$ cat src/rtl/bcd_serial_add_ctrl.sv
// Serial packed-BCD adder controller: one digit per clock, LSD first, carry chained in a register.
// Optional macro BCD_DIGIT_CHECK_EN adds a sticky err output flagging latched digits above 9.
module bcd_serial_add_ctrl #(
    parameter int unsigned DIGITS = 4
) (
    input  logic                  clk,
    input  logic                  rst,
    input  logic                  start,
    input  logic [4*DIGITS-1:0]   a,
    input  logic [4*DIGITS-1:0]   b,
    input  logic                  cin,
    output logic                  busy,
    output logic                  done,
    output logic [4*DIGITS-1:0]   sum,
    output logic                  cout
`ifdef BCD_DIGIT_CHECK_EN
    ,
    output logic                  err
`endif
);

    localparam int unsigned W     = 4 * DIGITS;
    localparam int unsigned IDX_W = (DIGITS > 1) ? $clog2(DIGITS) : 1;
    localparam logic [IDX_W-1:0] LAST_IDX = IDX_W'(DIGITS - 1);

    typedef enum logic [1:0] {
        S_IDLE,
        S_RUN,
        S_DONE
    } state_t;

    state_t           state_q, state_d;
    logic [W-1:0]     a_q, a_d;
    logic [W-1:0]     b_q, b_d;
    logic [W-1:0]     sum_q, sum_d;
    logic [IDX_W-1:0] idx_q, idx_d;
    logic             carry_q, carry_d;
    logic             cout_q, cout_d;
    logic             busy_q, busy_d;
    logic             done_q, done_d;
`ifdef BCD_DIGIT_CHECK_EN
    logic             err_q, err_d;
`endif

    logic [4:0] t_raw;
    logic [4:0] t_adj;
    logic [3:0] digit;
    logic       carry_nxt;

    // Single correction stage; operands sit in shift registers so digit 0 is always the LSBs.
    always_comb begin
        t_raw = {1'b0, a_q[3:0]} + {1'b0, b_q[3:0]} + {4'b0000, carry_q};
        t_adj = t_raw + 5'd6;
        if (t_raw > 5'd9) begin
            digit     = t_adj[3:0];
            carry_nxt = 1'b1;
        end else begin
            digit     = t_raw[3:0];
            carry_nxt = 1'b0;
        end
    end

    always_comb begin
        state_d = state_q;
        a_d     = a_q;
        b_d     = b_q;
        sum_d   = sum_q;
        idx_d   = idx_q;
        carry_d = carry_q;
        cout_d  = cout_q;
        busy_d  = busy_q;
        done_d  = 1'b0;
`ifdef BCD_DIGIT_CHECK_EN
        err_d   = err_q;
`endif
        case (state_q)
            S_IDLE: begin
                if (start) begin
                    a_d     = a;
                    b_d     = b;
                    carry_d = cin;
                    idx_d   = '0;
                    sum_d   = '0;
                    cout_d  = 1'b0;
                    busy_d  = 1'b1;
`ifdef BCD_DIGIT_CHECK_EN
                    err_d   = 1'b0;
`endif
                    state_d = S_RUN;
                end
            end
            S_RUN: begin
                sum_d[{idx_q, 2'b00} +: 4] = digit;
                carry_d = carry_nxt;
                a_d     = a_q >> 4;
                b_d     = b_q >> 4;
                idx_d   = idx_q + 1'b1;
`ifdef BCD_DIGIT_CHECK_EN
                if ((a_q[3:0] > 4'd9) || (b_q[3:0] > 4'd9)) begin
                    err_d = 1'b1;
                end
`endif
                if (idx_q == LAST_IDX) begin
                    cout_d  = carry_nxt;
                    done_d  = 1'b1;
                    state_d = S_DONE;
                end
            end
            S_DONE: begin
                busy_d  = 1'b0;
                state_d = S_IDLE;
            end
            default: begin
                busy_d  = 1'b0;
                state_d = S_IDLE;
            end
        endcase
    end

    always_ff @(posedge clk) begin
        if (rst) begin
            state_q <= S_IDLE;
            a_q     <= '0;
            b_q     <= '0;
            sum_q   <= '0;
            idx_q   <= '0;
            carry_q <= 1'b0;
            cout_q  <= 1'b0;
            busy_q  <= 1'b0;
            done_q  <= 1'b0;
`ifdef BCD_DIGIT_CHECK_EN
            err_q   <= 1'b0;
`endif
        end else begin
            state_q <= state_d;
            a_q     <= a_d;
            b_q     <= b_d;
            sum_q   <= sum_d;
            idx_q   <= idx_d;
            carry_q <= carry_d;
            cout_q  <= cout_d;
            busy_q  <= busy_d;
            done_q  <= done_d;
`ifdef BCD_DIGIT_CHECK_EN
            err_q   <= err_d;
`endif
        end
    end

    assign busy = busy_q;
    assign done = done_q;
    assign sum  = sum_q;
    assign cout = cout_q;
`ifdef BCD_DIGIT_CHECK_EN
    assign err  = err_q;
`endif

endmodule
$ cat config.mk
export PLATFORM = ihp-sg13g2
export DESIGN_NAME = bcd_serial_add_ctrl
export DESIGN_NICKNAME = d
export VERILOG_FILES = /design/src/rtl/bcd_serial_add_ctrl.sv
export SDC_FILE = /design/constraint.sdc
export NUM_CORES = 1
export LEC_CHECK = 0
export ABC_AREA = 0
export BUFFER_PORTS_ARGS = -buffer_cell sg13g2_buf_4
export CAP_MARGIN = 20
export CORE_ASPECT_RATIO = 0.75
export CORE_UTILIZATION = 62
export CTS_CLUSTER_SIZE = 8
export DETAILED_ROUTE_END_ITERATION = 6
export PLACE_DENSITY_LB_ADDON = 0.08
export SYNTH_ARGS = -nofsm -noshare
export SYNTH_HDL_FRONTEND = slang
export SYNTH_SLANG_ARGS = --single-unit
$ cat constraint.sdc
create_clock -name clk -period 2 [get_ports clk]
set_clock_uncertainty 0.1 [all_clocks]
set_input_delay 0.2 -clock clk [delete_from_list [all_inputs] [get_ports clk]]
set_output_delay 0.2 -clock clk [all_outputs]
set_load 0.02 [all_outputs]
==> run summary, run 1 <==
The run finished with clean final reports. The count of nets left with antenna violations once routing finished came out at 0. The die is 149 µm wide. The share of the synthesized area in the top cell type is 45.2%, and the via count of the routed design is 3238. Across the placement rows, the number of tap cells is 0. The most instantiated library cell after synthesis was sg13g2_nor2_1.

In this run, distinct cell masters in the synthesized netlist total 34. Peak supply drop: 0.0109 V. The run gives 0 as the initial antenna violation count. Counting flops and latches in the post-synthesis netlist gives 56. Once the floorplan was initialized, standard cells occupied 64.2% of the core. The number of synthesis warnings is 1, and the highest achievable clock rate is 602 MHz. Excluding fillers, the count of instances in the completed layout stands at 519. Across all hold checks on the routed design, the worst slack comes to 0.0411 ns.

The max-capacitance violation count is 0, and the DRC violations left is 0. The post-route fraction of the period consumed by the critical path works out to 83.1%. Summing all multi-input logic gate instances after layout gives 0.00292 mm².

The pin count of the biggest net entering global routing was 9. Global routing consumed, over all layers together, 9.76% of the routing resources. The worst pin sits at a relative slew slack of 88.0%. The sequential cells in the finished layout cover a total of 0.00274 mm². The worst path arrival time is 1.66 ns.

For this block, the routed nets add up to 12500 µm of wire. Number of cells traversed by the worst hold path: 2. At the pin with the least slew margin, the transition time is 0.301 ns. The worst register-to-register path begins at carry_q. The run gives 0 as the quantity of hold-fixing buffers added after cts. TritonCTS built the clock tree. The critical path goes through buf_1 > o21ai_1 > nand4_1 > nand3b_1 > nand4_1 > nor2_2 > a221oi_1.

The mean cell area of the mapped netlist came out at 15.4 µm². After routing, the total negative slack on setup checks comes to 0 ns. The worst path needs 1.66 ns of the cycle, external delays included. The count of instances resized after the clock tree is built is 0. Counting buffers and inverters, the worst setup path is 7 cells deep. In this run the worst setup path begins at carry_q. Sorting the synthesized cells by how often they occur yields sg13g2_nor2_1, sg13g2_dfrbpq_1, sg13g2_o21ai_1. Clock tree synthesis inserted a total of 9 buffers. The number of buffer and inverter stages on the critical path works out to 1. For the placed cell count, the log shows 510. Summing the sequential cell areas from Yosys gives 45.2% of the chip area. Pin placement for this block handled 55 I/O pins. The clock tree synthesis step divided the H-tree into 3 levels. Dividing the detail-routed wire length by the instance count gives 24.2 µm.

The HPWL after detailed placement is 9870 µm, and the residual overflow from global routing is 0. The cell count after synthesis came out at 393. The critical path is of the register to register type.

At the later pin of the worst-skew pair, clock insertion delay measures 0.24 ns. The clock net sink count was 56; the cell leakage power was 0.176 µW. Following the worst setup path forward leads to its endpoint at sum[7].

Compared with the post-synthesis result, the final layout area differs by 20.6%. In the synthesized netlist the dominant register cell turns out to be sg13g2_dfrbpq_1. The run gives 412 as the fill cell instance count of the final layout.

In this run the power density over the cells is 328 mW/mm². The region available for standard cell placement spans 0.00946 mm². The final setup violation count came out at 0. Setup repair after global routing left no endpoint under its margin. Among all stages on the critical path, the largest delay is contributed by sg13g2_o21ai_1.

In the routed layout, each cell is associated on average with a via count of 6.24. The tools report the number of pins exceeding their max-slew limit in the final report as 0. Across all register-to-register paths, the minimum setup slack is 0.34 ns.

The post-route netlist has 14.5% of its cells at a drive strength greater than 1. After clock tree synthesis, the setup repair step added 0 buffers. The min-delay analysis places its worst path in the category primary input to register.

The die is 121 µm tall. The cell that appears most often on the critical path is sg13g2_nand4_1. Once routing completed, OpenROAD measured the worst setup slack at 0.339 ns. The cell chosen for the clock root is sg13g2_buf_4.

Before antenna repair, the detailed router went through 4 iterations. For the area of the die, the log shows 0.0180 mm². The worst setup path is captured at a register. The run gives 2 as the clock tree buffer depth. Number of global-route vias before repair: 3254. The tools report the worst flop-to-flop path endpoint as sum[7]. The largest single stage delay on the critical path is 0.28 ns.

The run gives 0 as the number of hold-slack violations in the final timing report. Cell row count: 22. The biggest area contributor in the post-synthesis netlist is sg13g2_dfrbpq_1.

For this run, the post-layout net count is 557. The run gives 0.396 ns as the placement-stage worst setup slack. The max-fanout violation count is 0. Routability-driven placement finished with a final weighted congestion of 0.500.

The first-iteration detailed-routing DRC count came out at 192. Yosys attributes the largest share of cell area to sg13g2_dfrbpq_1, sg13g2_nor2_1, sg13g2_a221oi_1. The worst setup path is launched from a register. The first global-routing pass estimated 20200 µm of wire.

0 antenna diodes ended up in the layout. Along the worst path, the maximum fanout reaches 7. The tools report the required time of the critical path as 2.00 ns. On the critical path the largest part of the delay comes from simple AND/OR/NAND/NOR gates. Measured in cells, the most critical reg-to-reg path has a length of 7. The number of I/O port buffers is 54. After clock tree synthesis, the clock-pin slew on the worst setup and hold paths is 0.05 ns.

The synthesized netlist occupies a cell area of 0.00607 mm².
cell type report:
| class | instances | share of cell area [%] |
|---|---|---|
| clock buffer | 9 | 1.78 |
| inverter | 13 | 0.967 |
| multi-input combinational | 295 | 39.9 |
| sequential | 56 | 37.5 |
| tie | 56 | 5.55 |
| timing repair buffer | 90 | 14.3 |
cell families after synthesis:
logic type             after synthesis  share of synthesized area (%)
flip-flops                          56                           45.2
buffers and inverters               41                           6.55
multiplexers                        12                           3.59
AND/OR/NAND/NOR                    189                           27.5
other                                1                          0.120
AO/OA/AOI/OAI                       88                           15.6
XOR/XNOR                             6                           1.43
routing by layer:
layer,routed length [µm],track usage [%],up-vias
Metal4,621,0.0785,2
Metal5,18,0,-
Metal1,-,-,1639
Metal2,6190,23.7,1455
Metal3,5710,16.1,142
cells in the final DEF, fill, tap and decap left out, types with 5 or more instances in the layout:
cell,n
sg13g2_nor2_1,68
sg13g2_buf_4,63
sg13g2_dfrbpq_1,56
sg13g2_tiehi,56
sg13g2_buf_1,35
sg13g2_o21ai_1,28
sg13g2_nor3_1,27
sg13g2_a21oi_1,23
sg13g2_a221oi_1,20
sg13g2_nand2_1,20
sg13g2_inv_1,13
sg13g2_a22oi_1,13
sg13g2_nor2b_1,12
sg13g2_mux2_1,12
sg13g2_nand3_1,11
sg13g2_nand2b_1,9
sg13g2_nor4_1,8
sg13g2_nand4_1,5
sequential cells by signal (all words and copies together), names as in the netlist:
signal,flops
b_q,16
carry_q,1
done,1
cout,1
busy,1
state_q,2
idx_q,2
a_q,16
sum,16
power by group:
group	switching, µW	total (µW)	internal (µW)
clock network	240	406	166
logic	214	372	158
registers	35.7	1620	1580
metrics by stage:
step,area [µm²],total power (µW),utilization (%)
after floorplan,6470,1890,-
after global placement,7190,1990,76.0
after detailed placement,7190,2000,76.0
after CTS,7320,2390,77.4
after global routing,7320,2490,77.4
final,7320,2400,77.4
worst min-delay path by stage:
stage / start / endpoint / slack [ns]
finish: rst / sum[2] / 0.04
global route: b[12] / b_q[12] / 0.03
CTS: rst / sum[2] / 0.04
detailed placement: sum[13] / sum[13] / 0.19
global placement: sum[13] / sum[13] / 0.18
floorplan: a_q[12] / a_q[12] / 0.18
Power figures use the tool's default switching activity.
==> inputs of run 2 (changes only) <==
--- a/config.mk
+++ b/config.mk
@@ -9,7 +9,7 @@
 export BUFFER_PORTS_ARGS = -buffer_cell sg13g2_buf_4
 export CAP_MARGIN = 20
 export CORE_ASPECT_RATIO = 0.75
-export CORE_UTILIZATION = 62
+export CORE_UTILIZATION = 58
 export CTS_CLUSTER_SIZE = 8
 export DETAILED_ROUTE_END_ITERATION = 6
 export PLACE_DENSITY_LB_ADDON = 0.08
==> constraint.sdc (replaced) <==
create_clock -name clk -period 1.7 [get_ports clk]
set_clock_uncertainty 0.1 [all_clocks]
set_input_delay 0.17 -clock clk [delete_from_list [all_inputs] [get_ports clk]]
set_output_delay 0.17 -clock clk [all_outputs]
set_load 0.02 [all_outputs]
==> run summary, run 2 (synthesis gave the netlist of run 1 again) <==
For the combined area of the multi-input logic cells, the log shows 0.00292 mm². Clock-pin slew was measured on the worst setup and hold paths at 0.05 ns. Wire segments on Metal4 add up to 678 µm in the final route. The max-fanout violation count is 0. The pin count of the biggest net entering global routing is 9. The worst-skew pair later-pin latency came out at 0.23 ns. The worst hold path belongs to the class primary input to register. No sink is reached through more buffers than the 2 on the longest clock path. Of all nets on the critical path, the largest fanout is 8.

The logs give 0 for the DRC violations left and 12600 µm for the total routed wirelength. Gates resized during post-CTS repair numbered 0. The wire length of the first global-routing pass is 19900 µm, and the peak supply drop is 0.00525 V. The wire length on Metal2 is 6320 µm, and the cell leakage power is 0.219 µW. The I/O pin count is 55, and the remaining max-slew budget at the tightest pin is 87.7%.

In this run the worst setup path begins at b_q[0]. The number of global-route vias before repair is 3233. The cell repeated most along the worst path is sg13g2_o21ai_1.

The number of diodes added for antenna fixing came out at 0. The global routing usage summed across all routing layers is 9.00%, and the first-iteration detailed-routing DRC count is 255. The cell row count was 23. Required time of the critical path: 1.71 ns. Signal routing reaches up to Metal5.

For the finished layout, the period the worst path requires is 1.59 ns. For the pin with the worst max-slew slack, the measured transition is 0.309 ns. TritonCTS built the clock tree.

Leaving out fill and tap cells, the most frequent cell in the layout is sg13g2_nor2_1. For this run, the post-layout net count is 562. Setup repair after global routing left no endpoint under its margin. The number of hold-slack violations in the final timing report is 0, and the area of the die is 0.0189 mm².

After layout, the worst path uses 93.7% of the clock period. The logs give 56 for the clock net sink count and 0.0102 mm² for the area of the core region. The design received a total of 0 well taps at floorplan. The tree is rooted in a sg13g2_buf_4. The number of pins exceeding their max-slew limit in the final report came out at 0. The slowest stage of the critical path is the sg13g2_mux2_1 cell. In the layout the commonest cells are sg13g2_nor2_1, sg13g2_buf_4, sg13g2_dfrbpq_1, sg13g2_tiehi, sg13g2_buf_1.

The tools report the remaining number of nets flagged by the antenna check after routing as 0. The weighted congestion at the end of routability-driven global placement came out at 0.523. The kind of cell adding the most delay to the critical path is compound AO/OA/AOI/OAI gates.

For this run, the slowest stage of the critical path takes 0.21 ns. The first detailed-routing pass ran for 4 iterations. At the worst endpoint, the arrival time is 1.60 ns. The starting density of the core came out at 59.4%.

Measured along the x axis, the die boundary spans 153 µm. The worst setup path is captured at a register. The final setup violation count came out at 0.

The average via count per standard cell was 6.17. The sequential cells in the finished layout cover a total of 0.00274 mm². The origin of the critical flop-to-flop path was b_q[0].

The sum of Metal3 wire segment lengths after detailed routing is 5570 µm. The flow ran to the end, and the final reports show no timing, DRC or antenna violations. The routed length per instance was 24.1 µm. In this run the tool buffered the top-level ports with 54 buffer cells. The placement-stage worst setup slack came out at 0.152 ns. Setup slack closes at 0.107 ns. The logs give 628 MHz for the highest achievable clock rate and 477 for the fill cell instance count of the final layout.

Setup total negative slack on the finished layout was measured at 0 ns. The residual overflow from global routing was 0. The via count of the routed design was 3231. The floorplan step set the die height to 124 µm.

The worst setup path is launched from a register. The max-capacitance violation count is 0, and the CTS buffer count is 9. The power density over the cells is 383 mW/mm², and the fraction of final layout cells sized beyond drive strength 1 is 14.3%. From synthesis to final layout, the design area changed by 21.6%. The logs give 0 for the initial antenna violation count and 9930 µm for the HPWL after detailed placement.

Type of the setup path with the least slack: register to register. The H-tree generated during clock tree synthesis spans 3 levels. The signal on the critical path passes through buf_1 > a21oi_2 > o21ai_1 > mux2_1 > o21ai_1 > o21ai_1 > buf_4 > o21ai_1.

The number of buffers and inverters on the critical path is 2. Critical hold path startpoint: a[14].
==> run 2: cell types whose count changed in the layout (fill, tap and decap cells not counted), sizes merged <==
cell and change:
dlygate4sd3 +2, buf +3
==> run 2: path summary, 6_finish.rpt <==
path	to	slack, ns	cells past startpoint
worst max-delay path	sum[5]	0.11	8
worst min-delay path	a_q[14]	0.02	3
worst max register to register	sum[5]	0.11	8
worst min register to register	sum[9]	0.21	2
==> run 2: repair_timing <==
| action | CTS | global route |
|---|---|---|
| endpoints found under the hold margin | 1 | 1 |
| setup buffers | 0 | 1 |
| hold buffers | 1 | 1 |
| endpoints found under the setup margin | 0 | 2 |
==> run 2: per-stage QoR <==
stage | area, µm² | hold WS [ns] | power [µW] | util [%] | cells
5_1_grt | 7380 | 0.00305 | 2930 | 72.2 | 524
2_1_floorplan | 6470 | 0.182 | 2220 | - | 448
3_3_place_gp | 7200 | 0.177 | 2350 | 70.5 | 512
6_report | 7380 | 0.0243 | 2830 | 72.2 | 524
4_1_cts | 7350 | 0.00909 | 2830 | 71.9 | 522
3_5_place_dp | 7200 | 0.196 | 2360 | 70.5 | 512
==> run 2: per-layer routing <==
layer   up-vias  track usage (%)
Metal2     1422             22.3
Metal3      152             14.6
Metal4        7           0.0484
Metal5        -                0
Metal1     1650                -
==> run 2: layout make-up <==
class / instances / area share (%)
Inverter: 13 / 0.959
Timing Repair Buffer: 95 / 15.0
Multi-Input combinational cell: 295 / 39.6
Sequential cell: 56 / 37.2
Tie cell: 56 / 5.51
Clock buffer: 9 / 1.77
==> run 2: worst register-to-register path, delay by kind of cell (launching register included) <==
family / cells / stage delay, ns
multiplexers: 1 / 0.21
buffers and inverters: 2 / 0.29
AO/OA/AOI/OAI: 5 / 0.68
flip-flops: 1 / 0.19
==> run 2: where the power goes <==
group          total, µW  switching (µW)  internal, µW
clock network        476             280           196
logic                453             258           195
registers           1900            37.7          1860
total               2830             575          2250
==> inputs of run 3 (changes only) <==
--- a/config.mk
+++ b/config.mk
@@ -5,11 +5,11 @@
 export SDC_FILE = /design/constraint.sdc
 export NUM_CORES = 1
 export LEC_CHECK = 0
-export ABC_AREA = 0
+export ABC_AREA = 1
 export BUFFER_PORTS_ARGS = -buffer_cell sg13g2_buf_4
 export CAP_MARGIN = 20
 export CORE_ASPECT_RATIO = 0.75
-export CORE_UTILIZATION = 58
+export CORE_UTILIZATION = 55
 export CTS_CLUSTER_SIZE = 8
 export DETAILED_ROUTE_END_ITERATION = 6
 export PLACE_DENSITY_LB_ADDON = 0.08
==> run summary, run 3 <==
The run finished with clean final reports. In this run the worst hold path is classified as primary input to register. The remaining max-slew budget at the tightest pin was 81.7%; the placement-stage worst setup slack was 0.285 ns. The finished cells cover 0.00631 mm². Synthesis handed over a netlist of 306 instances. Setup total negative slack on the finished layout was measured at 0 ns. Walking the worst path, the cells encountered are nor2_2 > o21ai_1 > nand2_1 > nand2_2 > xnor2_1 > nand2_2 > nand2_2 > nand2_2 > xnor2_1 > nand2_1 > a21oi_1.

The total routed wirelength came out at 9350 µm. During placement, the flow inserted port buffers numbering 54. Measured along the y axis, the die boundary spans 117 µm. The starting density of the core was 57.1%; the stage delay of the slowest cell on the critical path was 0.21 ns. By count the netlist is led by sg13g2_a21oi_1, sg13g2_dfrbpq_1, sg13g2_nand2_1. H-tree depth reported by CTS: 3.

Measured along the x axis, the die boundary spans 144 µm. For hold timing, the worst endpoint is a_q[14]. The weighted congestion at the end of routability-driven global placement is 0.486, and the post-route fraction of the period consumed by the critical path is 85.1%.

For the worst setup path, the data required time is 1.71 ns. The run gives 0.24 ns as the worst-skew pair later-pin latency. The mean cell area of the mapped netlist came out at 16.1 µm².

Setup violations remaining at the end of the flow were counted as 0. The run gives 81 as the first-iteration detailed-routing DRC count. In the final layout, flip-flops and latches occupy 0.00274 mm².

The clock transition at the register clock pins on the worst setup and hold paths after CTS is 0.05 ns, and the average via count per standard cell is 5.39. In this run the cell area measured after placement is 0.00618 mm². Quantity of hold-fixing buffers added after cts: 0. The worst-case setup margin in the final layout is 0.253 ns, and the number of global-route vias before repair is 2394.

The measured slew at the worst slew-check pin was 0.460 ns. Before antenna repair, the detailed router went through 4 iterations. TritonCTS created 9 clock buffers. Kind of start point of the critical path: a register. For the highest achievable clock rate, the log shows 691 MHz. The number of hold-slack violations in the final timing report came out at 0. For this floorplan the total number of well-tap instances is 0. The fill cell instance count of the final layout came out at 406. Worst flop-to-flop path endpoint: sum[9].

In this run, distinct cell masters in the synthesized netlist total 25. The share of the synthesized area in the top cell type came out at 55.6%. The logs give 1 for the number of synthesis warnings and 7.72% for the global routing usage summed across all routing layers.

For this run the aggregate overflow at the end of global routing stands at 0. The repair_antennas step left the layout with diodes totalling 0. Sorting the synthesized cells by area gives the leading types as sg13g2_dfrbpq_1, sg13g2_a21oi_1, sg13g2_nand2_1.

Among all stages on the critical path, the largest delay is contributed by sg13g2_dfrbpq_1. Leaving out fill and tap cells, the most frequent cells in the layout are sg13g2_a21oi_1, sg13g2_buf_4, sg13g2_dfrbpq_1, sg13g2_tiehi, sg13g2_nand2_1. Initial antenna violation count: 0. After floorplanning, the core was divided into 21 placement rows. The synthesized netlist occupies a cell area of 0.00494 mm². In this run the remaining antenna-violating nets after routing total 0. After legalization and detailed placement, the total HPWL measured 7640 µm. The tools report the clock tree buffer depth as 2. In this run, post-CTS repair resized a total of 0 instances.

The cell chosen for the clock root was sg13g2_buf_4. For this design the ratio of total power to cell area is 436 mW/mm². The leading cell type in the layout, fill and taps excluded is sg13g2_a21oi_1. The most used flip-flop cell after synthesis is sg13g2_dfrbpq_1.

The maximum fanout count along the critical path works out to 4. The analysis attributes to cell leakage a power of 0.183 µW. Max-capacitance violation count: 0. The clock period could shrink to 1.45 ns. TritonCTS built the clock tree. The post-route netlist has 18.2% of its cells at a drive strength greater than 1. Dividing the detail-routed wire length by the instance count gives 21.5 µm.

The tools report the number of pins exceeding their max-slew limit in the final report as 0. The share of the yosys chip area belonging to registers is 55.6%, and the via count of the routed design is 2341. Critical hold path startpoint: a[14].

The number of buffer and inverter stages on the critical path is 0, and the combined area of the multi-input logic cells is 0.00195 mm². For the wire length of the first global-routing pass, the log shows 14900 µm. At the worst endpoint, the arrival time is 1.46 ns. The synthesized design contains 56 register bits. The max-fanout violation count came out at 0. The clock net in this run drives a total of 56 sinks. The largest total area in the synthesized netlist belongs to sg13g2_dfrbpq_1. Hold is met by 0.0309 ns. Setup repair after global routing left no endpoint under its margin. Entering global routing, the biggest net connects 9 pins.

The number of cells traversed by the worst register-to-register path was 11; the peak supply drop was 0.00387 V. The slack of the worst reg-to-reg path was 0.25 ns; the area of the core region was 0.00865 mm². In the post-synthesis netlist, the cell with the most instances is sg13g2_a21oi_1.

The DRC violations left was 0. The die covers 0.0169 mm². The origin of the critical flop-to-flop path was a_q[0].

The type of the setup path with the least slack is register to register. The relative area change from synthesis to final layout is 27.7%. Type of destination of the critical path: a register.

The kind of cell adding the most delay to the critical path is simple AND/OR/NAND/NOR gates. Post-CTS timing repair inserted 0 buffers for setup. The cell repeated most along the worst path is sg13g2_nand2_2.

The I/O pin count is 55. After the last flow step, the layout net total stands at 472. The worst hold path passes through 3 cells.
run 3: cell types whose count changed after synthesis, sizes merged, moves of 14 or more:
cell,delta
nand2,+30
nor3,-27
a21oi,+42
a221oi,-19
nor2,-54
nor2b,+14
run 3: cells by family after synthesis:
| kind of cell | Yosys count | synth area share (%) |
|---|---|---|
| AOI/OAI and AO/OA | 107 | 20.3 |
| and+or+nand+nor | 103 | 17.2 |
| DFF | 56 | 55.6 |
| buffers and inverters | 32 | 4.81 |
| xor gates and xnor gates | 7 | 2.06 |
| other | 1 | 0.147 |
run 3: stage by stage:
step / cells / power (µW) / util (%)
global route: 434 / 2840 / 72.9
CTS: 434 / 2750 / 72.9
floorplan: 361 / 2170 / -
detailed placement: 425 / 2310 / 71.4
global placement: 425 / 2290 / 71.4
finish: 434 / 2750 / 72.9
run 3: final cells by class:
class,instances,area share (%)
Multi-Input combinational cell,217,30.9
Tie cell,56,6.44
Clock buffer,9,2.07
Timing Repair Buffer,82,15.7
Sequential cell,56,43.5
Inverter,14,1.41
run 3: worst min-delay path: cells and delay by family:
kind            cells  cell delay [ns]
compound gates      1             0.08
buf+inv             1             0.06
simple gates        1             0.04
run 3: power breakdown:
part / internal, µW / switching [µW]
clock: 195 / 265
sequential: 1870 / 32.0
combinational: 160 / 224
run 3: worst max path at each step:
stage	from	endpoint	slack [ns]	depth (start not counted)
after floorplan	a_q[0]	sum[1]	0.47	11
after global placement	a_q[0]	sum[9]	0.35	11
after detailed placement	a_q[0]	sum[9]	0.29	11
after CTS	a_q[0]	sum[9]	0.26	11
after global routing	a_q[0]	sum[9]	0.13	13
final	a_q[0]	sum[9]	0.25	11
run 3: per-layer routing:
layer | track usage (%) | wire [µm]
Metal5 | 0 | 0
Metal4 | 0 | 208
Metal3 | 12.2 | 4080
Metal2 | 19.7 | 5050
